===== src/rtl/dec_scan_seq.sv =====
// dec_scan_seq: select-code sequencer for the 4-to-16 decoder.
// Steps W through 0..LAST, holding each code DWELL clocks.
module dec_scan_seq #(
    parameter int unsigned DWELL = 4,
    parameter int unsigned LAST  = 15
) (
    input  logic       clk,
    input  logic       rst,
    input  logic       start,
    input  logic       stop,
    input  logic       mode,
    input  logic       hold,
    output logic [3:0] W,
    output logic       En,
    output logic       busy,
    output logic       done,
    output logic       wrap
);

    typedef enum logic [1:0] {
        IDLE,
        SCAN,
        DONE
    } state_t;

    localparam logic [7:0] CNT_LAST = 8'(DWELL - 1);
    localparam logic [3:0] W_LAST   = 4'(LAST);

    state_t     state, state_d;
    logic [3:0] w_q, w_d;
    logic [7:0] dwell_cnt, cnt_d;
    logic       mode_q, mode_d;
    logic       wrap_q, wrap_d;

    // State and datapath registers; reset overrides everything.
    always_ff @(posedge clk) begin
        if (rst) begin
            state     <= IDLE;
            w_q       <= '0;
            dwell_cnt <= '0;
            mode_q    <= 1'b0;
            wrap_q    <= 1'b0;
        end else begin
            state     <= state_d;
            w_q       <= w_d;
            dwell_cnt <= cnt_d;
            mode_q    <= mode_d;
            wrap_q    <= wrap_d;
        end
    end

    // Next-state logic: stop beats hold beats stepping.
    always_comb begin
        state_d = state;
        w_d     = w_q;
        cnt_d   = dwell_cnt;
        mode_d  = mode_q;
        wrap_d  = 1'b0;
        unique case (state)
            IDLE: begin
                w_d   = '0;
                cnt_d = '0;
                if (start && !stop) begin
                    state_d = SCAN;
                    mode_d  = mode;
                end
            end
            SCAN: begin
                if (stop) begin
                    state_d = IDLE;
                    w_d     = '0;
                    cnt_d   = '0;
                end else if (!hold) begin
                    if (dwell_cnt == CNT_LAST) begin
                        cnt_d = '0;
                        if (w_q != W_LAST) begin
                            w_d = w_q + 4'd1;
                        end else if (mode_q) begin
                            w_d    = '0;
                            wrap_d = 1'b1;
                        end else begin
                            w_d     = '0;
                            state_d = DONE;
                        end
                    end else begin
                        cnt_d = dwell_cnt + 8'd1;
                    end
                end
            end
            DONE: begin
                state_d = IDLE;
                w_d     = '0;
                cnt_d   = '0;
            end
            default: begin
                state_d = IDLE;
                w_d     = '0;
                cnt_d   = '0;
            end
        endcase
    end

    // All outputs come straight from registers.
    always_comb begin
        W    = w_q;
        En   = (state == SCAN);
        busy = (state == SCAN);
        done = (state == DONE);
        wrap = wrap_q;
    end

endmodule

===== config.mk =====
export PLATFORM = asap7
export DESIGN_NAME = dec_scan_seq
export DESIGN_NICKNAME = d
export VERILOG_FILES = /design/src/rtl/dec_scan_seq.sv
export SDC_FILE = /design/constraint.sdc
export NUM_CORES = 1
export LEC_CHECK = 0
export BUFFER_PORTS_ARGS = -buffer_cell BUFx2_ASAP7_75t_R
export CORE_UTILIZATION = 45
export CORNER = TC
export DETAILED_ROUTE_END_ITERATION = 10
export PLACE_DENSITY = 0.69
export RECOVER_POWER = 50
export SYNTH_ARGS = -nofsm -noshare
export SYNTH_HDL_FRONTEND = slang
export SYNTH_SLANG_ARGS = --single-unit

===== constraint.sdc =====
# times in ps, capacitances in fF
create_clock -name clk -period 308 [get_ports clk]
set_input_delay 0 -clock clk [delete_from_list [all_inputs] [get_ports clk]]
set_output_delay 0 -clock clk [all_outputs]
set_load 2 [all_outputs]

# [After elaboration in Yosys (flattened, before gate mapping)]
# Cells that the tools add are included.
[op_classes] n_div=0 bitwise=3 reduce_logical=8 mux=10 addsub=2 n_eq_ne=9 order_cmp=0 mul=0 shift=0
[op_table] cell="2-bit two-way mux" n=6
[op_table] cell="3-bit != test, second input constant" n=3
[op_table] cell="8-bit by 1-bit adder with 8-bit output, second input constant" n=1
[op_table] cell="8-bit by 2-bit equality test with 1-bit output, second input constant" n=1
[op_table] cell="8-bit two-way mux" n=1
[op_table] cell="6-bit OR reduction" n=1
[op_table] cell="5-bit AND reduction" n=1
[op_table] cell="4-bit by 1-bit adder with 4-bit output, second input constant" n=1
[op_table] cell="4-bit two-way mux" n=1
[op_table] cell="4-bit != test, second input constant" n=1
[op_table] cell="2-bit one-hot mux with 2 select lines" n=1
[op_table] cell="2-bit AND reduction" n=2
[op_table] cell="3-bit by 2-bit != test with 1-bit output, second input constant" n=1
[op_table] cell="1-bit NOT" n=3
[op_table] cell="3-bit OR reduction" n=1
[op_table] cell="2-bit by 1-bit equality test with 1-bit output, second input constant" n=1
[op_table] cell="2-bit equality test, second input constant" n=1
[op_table] cell="2-bit zero test" n=1
[op_table] cell="2-bit != test, second input constant" n=1
[op_table] cell="1-bit logical AND" n=1
[op_table] cell="1-bit zero test" n=1
[op_table] cell="1-bit two-way mux" n=1
[totals] n_memories=0 latch_bits=0 ramBits=0 inputBits=6 word_cells=37 regBits=16 mem_bits_ro=0

# [Depth between registers and ports, before layout]
# Gate-level depths: netlist (run 1).
[logic_depth] depth_word=6 ltp_mapped=5

# [Worst setup path after synthesis (run 1)]
# Ideal clock, no wire load.
[synth_path] kind="register to register" startpoint="reg dwell_cnt[0]" endpoint="reg dwell_cnt[7]" period_less_slack_ps=243.8 stages_incl_launch_ff=5 t_required_ps=293.1 arrival_ps=228.9 slack_ps=64.2 path_buffers=0 cell_sequence="DFFHQNx1 > OR4x2 > OR5x1 > XOR2x2 > AND2x4"
[synth_between] elab_chain_cells=2
[synth_lines] element="from (decl)" line="31" text="logic [7:0] dwell_cnt, cnt_d;"
[synth_lines] element="from (signal assigned)" line="46" text="dwell_cnt <= cnt_d;"
[synth_lines] element="8-bit by 1-bit adder with 8-bit output or 8-bit by 2-bit equality test with 1-bit output (tied branches)" line="86, 74"
[synth_lines] element="8-bit two-way mux (*)" line="74" text="if (dwell_cnt == CNT_LAST) begin"
# Mark *: on every way between the ends. The rest lies on a longest branch, timed or not.
# A chain may end at the register's enable or synchronous reset.

# [Worst setup path in the final report (run 1)]
# Ends and elaborated chain as after synthesis.

==> flow_summary_export.csv, run 1 <==
group,metric,value,unit
place,routabilityCongestion,0.470,
critical_path,cpMaxStageDelayCell,"DFFHQNx1_ASAP7_75t_R",
cts,cts_tree,"done",
yosys,postSynth.asyncResetShare,0,
yosys,syn_avg_cell_area,0.132,um2
critical_path,critPathCaptureType,"flop",
finish,multi_input_area,5.53,um2
detailed_routing,drt.antenna.violating_nets,0,
detailed_routing,detailed_route_drc_error_count,0,
floorplanning,die_area,47.6,um2
finish,final-seq-area,4.67,um2
detailed_routing,detail_route.wirelength,170,um
yosys,synth.cells.most_frequent,"DFFHQNx1_ASAP7_75t_R, INVx1_ASAP7_75t_R, AND3x1_ASAP7_75t_R",
sta,finalClockSkew,4.47,ps
pwr,power_density,7840,nW/um2
pwr,p_total,0.105,mW
yosys,yosysTopAreaCellShare,0.432,
critical_path,cp_max_fo,5,
finish,post-route-cell-area,13.4,um2
cts,root_buffer,"BUFx2_ASAP7_75t_R",
critical_path,critical_path_required,341,ps
yosys,yosysWarningCount,1,
yosys,synth-seq-cells,16,
yosys,synthMostInstantiatedCell,"DFFHQNx1_ASAP7_75t_R",
sta,period_needed,256,ps
critical_path,critical_path_cell_by_cell,"OR4x2 > OR5x1 > XOR2x2 > AND2x4",
sta,setup_viol,0,
critical_path,critical_path_at,289,ps
grt,grt_pass1_wl,290,um
sta,slew_headroom,0.708,
yosys,synth_nets,88,
finish,synthToLayoutAreaGrowth,23.8,%
yosys,ys_top_cells_by_area,"DFFHQNx1_ASAP7_75t_R, AND3x1_ASAP7_75t_R, NAND2x1_ASAP7_75t_R",
finish,fin_util,0.599,
place,postPlaceCellArea,12.6,um2
floorplanning,num_io_pins,14,
pwr,worst_ir_drop_vdd,0.00250,V
detailed_routing,initialDrtViolationCount,32,
floorplanning,starting_density_of_the_core,0.484,
detailed_routing,routed_len_inst,1.24,um
cts,worstSkewPairLatency,45,ps
finish,num_antenna_cells,0,
floorplanning,die_height,6.90,um
critical_path,slowest_delay,75,ps
cts,cts-buffers-inserted,3,
sta,fmax,3910,MHz
place,pre_cts_slack,54.9,ps
cts,clk_pin_slew,31,ps
place,hpwlAfterDp,124,um
finish,layout_filler_cell_count,133,
sta,final_critical_path_setup_slack,52.1,ps
grt,grt.overflow.total,0,
finish,stdcell_count,137,
outcome,run_status,"complete, no violations",
yosys,synth.yosys.seq_area_share,0.432,
cts,cts.sink_count,16,
cts,cts-root-to-sink-buffers,2,
floorplanning,die_width,6.90,um
critical_path,crit_path_start_kind,"flop",
finish,finalNetCount,110,
cts,cts_htree_levels,1,
grt,grt_pass1_vias,707,
floorplanning,core_region,22.3,um2
floorplanning,fp-row-count,17,
worst_hold_path,min-delay-path-class,"input pin to flop",
yosys,netlist_instances,82,
sta,setup_total_negative_slack,0,ps
pwr,lkg_pwr,12.1,nW
detailed_routing,avgViaCountPerCell,5.47,
yosys,syn-cell-area,10.8,um2
cts,cts_resized,0,
sta,fin_crit_sh,0.831,
grt,maximum_number_of_pins_on_one_net_before_global_route_repair,14,
place,placed_cells,127,
grt,grt_usage,0.0470,
yosys,yosysTopAreaCell,"DFFHQNx1_ASAP7_75t_R",
critical_path,critPathKind,"flop to flop",
run,timing.max_cap.violations,0,
yosys,post_synth_num_cell_types,23,
place,io_buffers,13,
yosys,synth_flop_cell,"DFFHQNx1_ASAP7_75t_R",
detailed_routing,route.vias.total,749,
sta,max_slew.worst_pin.slew,93.3,ps
detailed_routing,dr.pass1.iters,2,
sta,count_of_endpoints_failing_hold_in_the_final_timing_report,0,
sta,rsz0062_at_grt,"false",
sta,hold_slack,2.05,ps
finish,layout-drive-gt1-share,0.417,
sta,drv_slew,0,
==> layout by cell type (no fill, tap or decap), types with 3 or more instances in the layout <==
master,instances
AND2x2_ASAP7_75t_R,6
AND3x1_ASAP7_75t_R,8
OR3x1_ASAP7_75t_R,3
BUFx2_ASAP7_75t_R,22
AND4x1_ASAP7_75t_R,4
DFFHQNx1_ASAP7_75t_R,16
NAND2x1_ASAP7_75t_R,7
INVx1_ASAP7_75t_R,9
OR5x1_ASAP7_75t_R,3
OA21x2_ASAP7_75t_R,4
NOR2x1_ASAP7_75t_R,4
==> worst paths after layout <==
| path | start | end | slack (ps) | depth (start not counted) |
|---|---|---|---|---|
| worst max-delay path | dwell_cnt[0]$_SDFFE_PP0N_ | dwell_cnt[7]$_SDFFE_PP0N_ | 52 | 4 |
| worst min-delay path | hold | dwell_cnt[1]$_SDFFE_PP0N_ | 2 | 4 |
| worst max register to register | dwell_cnt[0]$_SDFFE_PP0N_ | dwell_cnt[7]$_SDFFE_PP0N_ | 52 | 4 |
| worst min register to register | mode_q$_SDFFE_PP0P_ | state[1]$_SDFFE_PP0P_ | 60 | 1 |
==> worst max-delay path, delay by kind of cell, from the launching register on <==
family                    cells  cell delay [ps]
and+or+nand+nor               3              130
DFF                           1               75
xor gates and xnor gates      1               38
==> cells by family after synthesis <==
logic type,count (synthesis),synth area share
DFF,16,0.432
buffers and inverters,12,0.0554
and+or+nand+nor,43,0.382
AOI/OAI and AO/OA,7,0.0703
xor gates and xnor gates,4,0.0595
==> layer usage <==
metal | track usage | routed length (um) | vias to the layer above
M7 | 0 | 0 | -
M6 | 0 | 0 | 0
M5 | 0.0245 | 6 | 0
M4 | 0.0146 | 10 | 9
M3 | 0.0904 | 79 | 33
M2 | 0.101 | 74 | 386
M1 | - | - | 321
==> power by group <==
group,internal (mW),switching (mW),leakage (nW)
Sequential,0.0616,0.000651,3.51
Clock,0.0160,0.0200,0.341
Combinational,0.00365,0.00277,8.23
Total,0.0812,0.0235,12.1
==> state kept, by name, indices dropped and copies added (netlist names) <==
signal / cells
state: 2
mode_q: 1
wrap: 1
W: 4
dwell_cnt: 8
==> timing repair <==
| action | CTS | global route |
|---|---|---|
| endpoints found under the setup margin | 0 | 0 |
| endpoints found under the hold margin | 3 | 0 |
| setup buffers | 0 | 0 |
| hold buffers | 6 | 0 |
==> area by class of cell <==
class	instances	area share
multi-input cells	54	0.414
flip-flops and latches	16	0.349
repair buffers	19	0.104
well taps	34	0.0742
inverters	10	0.0338
clock buffers	4	0.0251
(Power assumes the default switching activity.)
==> inputs of run 2 (changes only) <==
Clock period 308 ps to 270 ps, I/O delays scaled along.
==> run 2 against run 1 <==
Clock power increased by 13%. Clock skew decreased by 0.54 ps. Maximum frequency up 2.5%. Hold slack better by 3.1 ps. Sequential power up 14%. Non-clock buffer count rose by 4. Cell count increased by 2.9%. Flip-flop and latch count did not move. Worst setup slack got worse by 32 ps. Count of clock-buffer cells in the layout stayed put. Via count increased by 3.5%. Critical endpoint unchanged. Largest cell class unchanged.
==> flow_summary_export.csv, run 2 (synthesis results as in run 1) <==
group,metric,value,unit
outcome,run_status,"complete, no violations",
grt,maximum_number_of_pins_on_one_net_before_global_route_repair,14,
critical_path,r2r_end,"dwell_cnt[7]$_SDFFE_PP0N_",
critical_path,worstRegToRegCells,4,
critical_path,critical_path_required,303,ps
finish,layout_filler_cell_count,141,
critical_path,setup.worst_path.start,"dwell_cnt[2]$_SDFFE_PP0N_",
sta,setup_total_negative_slack,0,ps
sta,drv_slew,0,
sta,max_slew.worst_pin.slew,93.2,ps
pwr,lkg_pwr,12.8,nW
sta,fin_crit_sh,0.925,
critical_path,r2r_slack,20,ps
cts,worstSkewPairLatency,44,ps
sta,slew_headroom,0.709,
finish,most-common-layout-cells,"BUFx2_ASAP7_75t_R, DFFHQNx1_ASAP7_75t_R, INVx1_ASAP7_75t_R, AND3x1_ASAP7_75t_R, NAND2x1_ASAP7_75t_R",
detailed_routing,avgViaCountPerCell,5.50,
grt,grt_util_m3,0.105,
pwr,worst_ir_drop_vdd,0.00272,V
cts,cts_htree_levels,1,
critical_path,crit_path_start_kind,"flop",
detailed_routing,detail_route.wirelength,174,um
pwr,power_density,8720,nW/um2
place,io_buffers,13,
sta,rsz0062_at_grt,"false",
finish,layout-drive-gt1-share,0.439,
detailed_routing,routed_len_inst,1.23,um
cts,root_buffer,"BUFx2_ASAP7_75t_R",
finish,synthToLayoutAreaGrowth,26.9,%
critical_path,endpoint_of_the_most_critical_setup_path,"dwell_cnt[7]$_SDFFE_PP0N_",
sta,fmax,4010,MHz
critical_path,cp_max_fo,5,
place,placed_cells,130,
critical_path,critPathKind,"flop to flop",
detailed_routing,initialDrtViolationCount,1,
detailed_routing,dr.pass1.iters,2,
place,hpwlAfterDp,132,um
pwr,p_total,0.119,mW
cts,clk_pin_slew,30,ps
floorplanning,num_io_pins,14,
cts,cts_tree,"done",
floorplanning,die_area,47.6,um2
grt,grt_pass1_vias,773,
finish,largest_register_ffs,8,
critical_path,critPathCaptureType,"flop",
floorplanning,die_width,6.90,um
critical_path,worst_r2r_startpoint,"dwell_cnt[2]$_SDFFE_PP0N_",
detailed_routing,route.vias.total,775,
grt,grt_usage,0.0499,
worst_hold_path,min-delay-path-class,"input pin to flop",
detailed_routing,detailed_route_drc_error_count,0,
sta,setup_viol,0,
sta,finalClockSkew,3.93,ps
finish,stdcell_count,141,
floorplanning,starting_density_of_the_core,0.484,
run,timing.max_cap.violations,0,
grt,grtUsagem2,0.0986,
critical_path,critical_path_at,282,ps
cts,cts.sink_count,16,
grt,groute.layer.m4.usage,0.0146,
grt,grt_pass1_wl,307,um
cts,cts-root-to-sink-buffers,2,
finish,num_antenna_cells,0,
place,routabilityCongestion,0.469,
sta,count_of_endpoints_failing_hold_in_the_final_timing_report,0,
cts,cts-buffers-inserted,3,
sta,period_needed,250,ps
grt,grt.overflow.total,0,
finish,finalNetCount,114,
finish,layout.cells.most_common,"BUFx2_ASAP7_75t_R",
sta,hold_slack,5.15,ps
cts,cts_setup_buffers,0,
detailed_routing,drt.antenna.violating_nets,0,
finish,largest-register,"dwell_cnt",
grt,busiest_layer_in_global_routing,"M3",
floorplanning,fp-row-count,17,
floorplanning,die_height,6.90,um
floorplanning,core_region,22.3,um2
[run 2: where the power goes]
| group | internal [mW] | switching (mW) | total, mW |
|---|---|---|---|
| combinational | 0.00440 | 0.00334 | 0.00776 |
| sequential | 0.0703 | 0.000676 | 0.0709 |
| clock | 0.0182 | 0.0225 | 0.0407 |
[run 2: stage by stage]
stage / cell area, um2 / utilization / setup WS (ps)
finish: 13.7 / 0.614 / 20.4
global placement: 12.8 / 0.576 / 28.7
detailed placement: 12.8 / 0.576 / 24.3
CTS: 13.7 / 0.614 / 21.2
floorplan: 10.8 / - / 26.2
global route: 13.7 / 0.614 / 18.5
[run 2: how the worst min path moves through the flow]
stage	startpoint	end	slack, ps	cells past startpoint
floorplan	hold	dwell_cnt[1]$_SDFFE_PP0N_	12	2
global placement	mode	mode_q$_SDFFE_PP0P_	37	2
detailed placement	mode	mode_q$_SDFFE_PP0P_	36	2
CTS	stop	wrap$_SDFF_PP0_	4	4
global route	stop	wrap$_SDFF_PP0_	7	4
finish	stop	wrap$_SDFF_PP0_	5	4
[run 2: final cells by class]
cell class                 count  area (um2)  area share
multi-input combinational     54        5.53       0.404
sequential                    16        4.67       0.341
timing repair buffer          23        1.72       0.126
tap                           34       0.991      0.0724
inverter                      10       0.452      0.0330
clock buffer                   4       0.335      0.0245
[run 2: timing repair]
item | 4_1_cts | 5_1_grt
gates resized for setup | 0 | 0
endpoints found under the hold margin | 3 | 0
hold buffers | 7 | 0
[run 2: metal layers]
layer	routed length [um]	vias to the layer above
M4	9	8
M3	90	32
M6	0	0
M7	0	-
M2	70	406
M1	-	329
M5	4	0
[run 2: worst max-delay path, stage by stage, from the launching register on]
cell and delay, ps:
DFFHQNx1_ASAP7_75t_R 67, OR4x2_ASAP7_75t_R 58, OR5x1_ASAP7_75t_R 56, XOR2x2_ASAP7_75t_R 38, AND2x4_ASAP7_75t_R 18
==> inputs of run 3 (changes only) <==
Clock period 270 ps to 260 ps, I/O delays scaled along.
==> run 3 against run 2 <==
Via count shrank 1.5%. First-iteration DRC count is the same. Maximum frequency grew 0.83%. Register-to-register slack lost 8 ps. Clock power grew 5.2%. Clock skew grew 0.55 ps.
==> flow_summary_export.csv, run 3 (synthesis results as in run 1) <==
group,metric,value,unit
critical_path,critical_path_required,293,ps
sta,fmax,4040,MHz
detailed_routing,drt.antenna.violating_nets,0,
pwr,p_total,0.124,mW
pwr,p_comb_frac,0.062,
grt,grt_pass1_vias,760,
sta,final_critical_path_setup_slack,12.4,ps
finish,multi_input_area,5.53,um2
finish,most-common-layout-cells,"BUFx2_ASAP7_75t_R, DFFHQNx1_ASAP7_75t_R, INVx1_ASAP7_75t_R, AND3x1_ASAP7_75t_R, NAND2x1_ASAP7_75t_R",
finish,synthToLayoutAreaGrowth,26.2,%
finish,layout.cells.most_common,"BUFx2_ASAP7_75t_R",
worst_hold_path,holdPathEnd,"state[0]$_SDFFE_PP0P_",
pwr,cellInternalPower,0.0963,mW
critical_path,worstRegToRegCells,4,
pwr,switchingPower,0.0279,mW
grt,maximum_number_of_pins_on_one_net_before_global_route_repair,14,
finish,stdcell_count,140,
finish,layout_filler_cell_count,139,
cts,cts-root-to-sink-buffers,2,
finish,largest-register,"dwell_cnt",
critical_path,critical_path_at,280,ps
pwr,clockPowerShare,0.345,
critical_path,r2r_slack,12,ps
sta,hold_slack,0.00208,ps
sta,setup_total_negative_slack,0,ps
cts,cts-buffers-inserted,3,
cts,cts-hold-fix-buffers,6,
critical_path,crit_path_start_kind,"flop",
detailed_routing,initialDrtViolationCount,1,
place,io_buffers,13,
critical_path,critPathCaptureType,"flop",
worst_hold_path,min-delay-path-class,"input pin to flop",
worst_hold_path,worstHoldStart,"stop",
detailed_routing,dr.pass1.iters,2,
detailed_routing,route.vias.total,763,
cts,cts_resized,0,
grt,grt.overflow.total,0,
detailed_routing,detailed_route_drc_error_count,0,
place,hpwlAfterDp,127,um
place,routabilityCongestion,0.471,
sta,drv_slew,0,
finish,largest_register_ffs,8,
finish,layout-drive-gt1-share,0.434,
run,timing.max_cap.violations,0,
cts,worstSkewPairLatency,45,ps
detailed_routing,avgViaCountPerCell,5.45,
sta,setup_viol,0,
grt,grt_pass1_wl,290,um
cts,cts_tree,"done",
floorplanning,num_io_pins,14,
sta,finalClockSkew,4.48,ps
sta,fin_crit_sh,0.952,
cts,cts_htree_levels,1,
critical_path,setup.worst_path.start,"dwell_cnt[2]$_SDFFE_PP0N_",
sta,max_slew.worst_pin.slew,93.9,ps
critical_path,worst_r2r_startpoint,"dwell_cnt[2]$_SDFFE_PP0N_",
floorplanning,fp-row-count,17,
sta,rsz0062_at_grt,"false",
critical_path,critPathKind,"flop to flop",
cts,root_buffer,"BUFx2_ASAP7_75t_R",
detailed_routing,routed_len_inst,1.20,um
outcome,run_status,"complete, no violations",
floorplanning,die_area,47.6,um2
floorplanning,die_width,6.90,um
pwr,power_density,9120,nW/um2
floorplanning,starting_density_of_the_core,0.484,
place,placed_cells,130,
detailed_routing,detail_route.wirelength,168,um
cts,clk_pin_slew,31,ps
pwr,switching_share,0.225,
finish,fin_util,0.610,
pwr,share_seq_of_total_power,0.593,
critical_path,r2r_end,"dwell_cnt[7]$_SDFFE_PP0N_",
floorplanning,core_region,22.3,um2
floorplanning,die_height,6.90,um
cts,cts_setup_buffers,0,
finish,post-route-cell-area,13.6,um2
grt,grt_usage,0.0464,
cts,cts.sink_count,16,
critical_path,cp_max_fo,5,
sta,count_of_endpoints_failing_hold_in_the_final_timing_report,0,
finish,final-seq-area,4.67,um2
finish,num_antenna_cells,0,
pwr,lkg_pwr,12.7,nW
worst_hold_path,worstHoldPathCells,4,
finish,finalNetCount,113,
pwr,worst_ir_drop_vdd,0.00294,V
sta,period_needed,248,ps
place,postPlaceCellArea,12.8,um2
sta,slew_headroom,0.707,
place,pre_cts_slack,15.8,ps
-- run 3: changes by cell type in the layout (fill, tap and decap cells not counted), sizes merged --
cell	previous run	this run
BUF	27	26
-- run 3: worst max-delay path by stage --
stage / to / slack [ps] / depth (start not counted)
2_1_floorplan: dwell_cnt[7]$_SDFFE_PP0N_ / 16 / 4
3_3_place_gp: dwell_cnt[7]$_SDFFE_PP0N_ / 19 / 4
3_5_place_dp: dwell_cnt[7]$_SDFFE_PP0N_ / 16 / 4
4_1_cts: dwell_cnt[7]$_SDFFE_PP0N_ / 12 / 4
5_1_grt: dwell_cnt[7]$_SDFFE_PP0N_ / 7 / 4
6_report: dwell_cnt[7]$_SDFFE_PP0N_ / 12 / 4
-- run 3: final cells by class --
class,instances,area share
tap,34,0.0728
clock buffer,4,0.0246
multi-input combinational,54,0.406
timing repair buffer,22,0.121
sequential,16,0.343
inverter,10,0.0332
-- run 3: worst max-delay path: stages, from the launching register on --
cell	delay [ps]
DFFHQNx1_ASAP7_75t_R	67
OR4x2_ASAP7_75t_R	58
OR5x1_ASAP7_75t_R	55
XOR2x2_ASAP7_75t_R	38
AND2x4_ASAP7_75t_R	18
-- run 3: power groups by stage --
stage,clock network [mW],registers [mW],logic [mW]
after floorplan,0,0.0768,0.00387
after global placement,0,0.0769,0.00620
after detailed placement,0,0.0769,0.00626
after CTS,0.0430,0.0737,0.00781
after global routing,0.0447,0.0737,0.00818
final,0.0428,0.0736,0.00774
-- run 3: routing by layer --
| layer | global-route usage | vias up | routed length (um) |
|---|---|---|---|
| M7 | 0 | - | 0 |
| M6 | 0 | 0 | 0 |
| M5 | 0.0228 | 0 | 4 |
| M4 | 0.0146 | 8 | 6 |
| M3 | 0.0988 | 22 | 87 |
| M2 | 0.0892 | 406 | 69 |
| M1 | - | 327 | - |
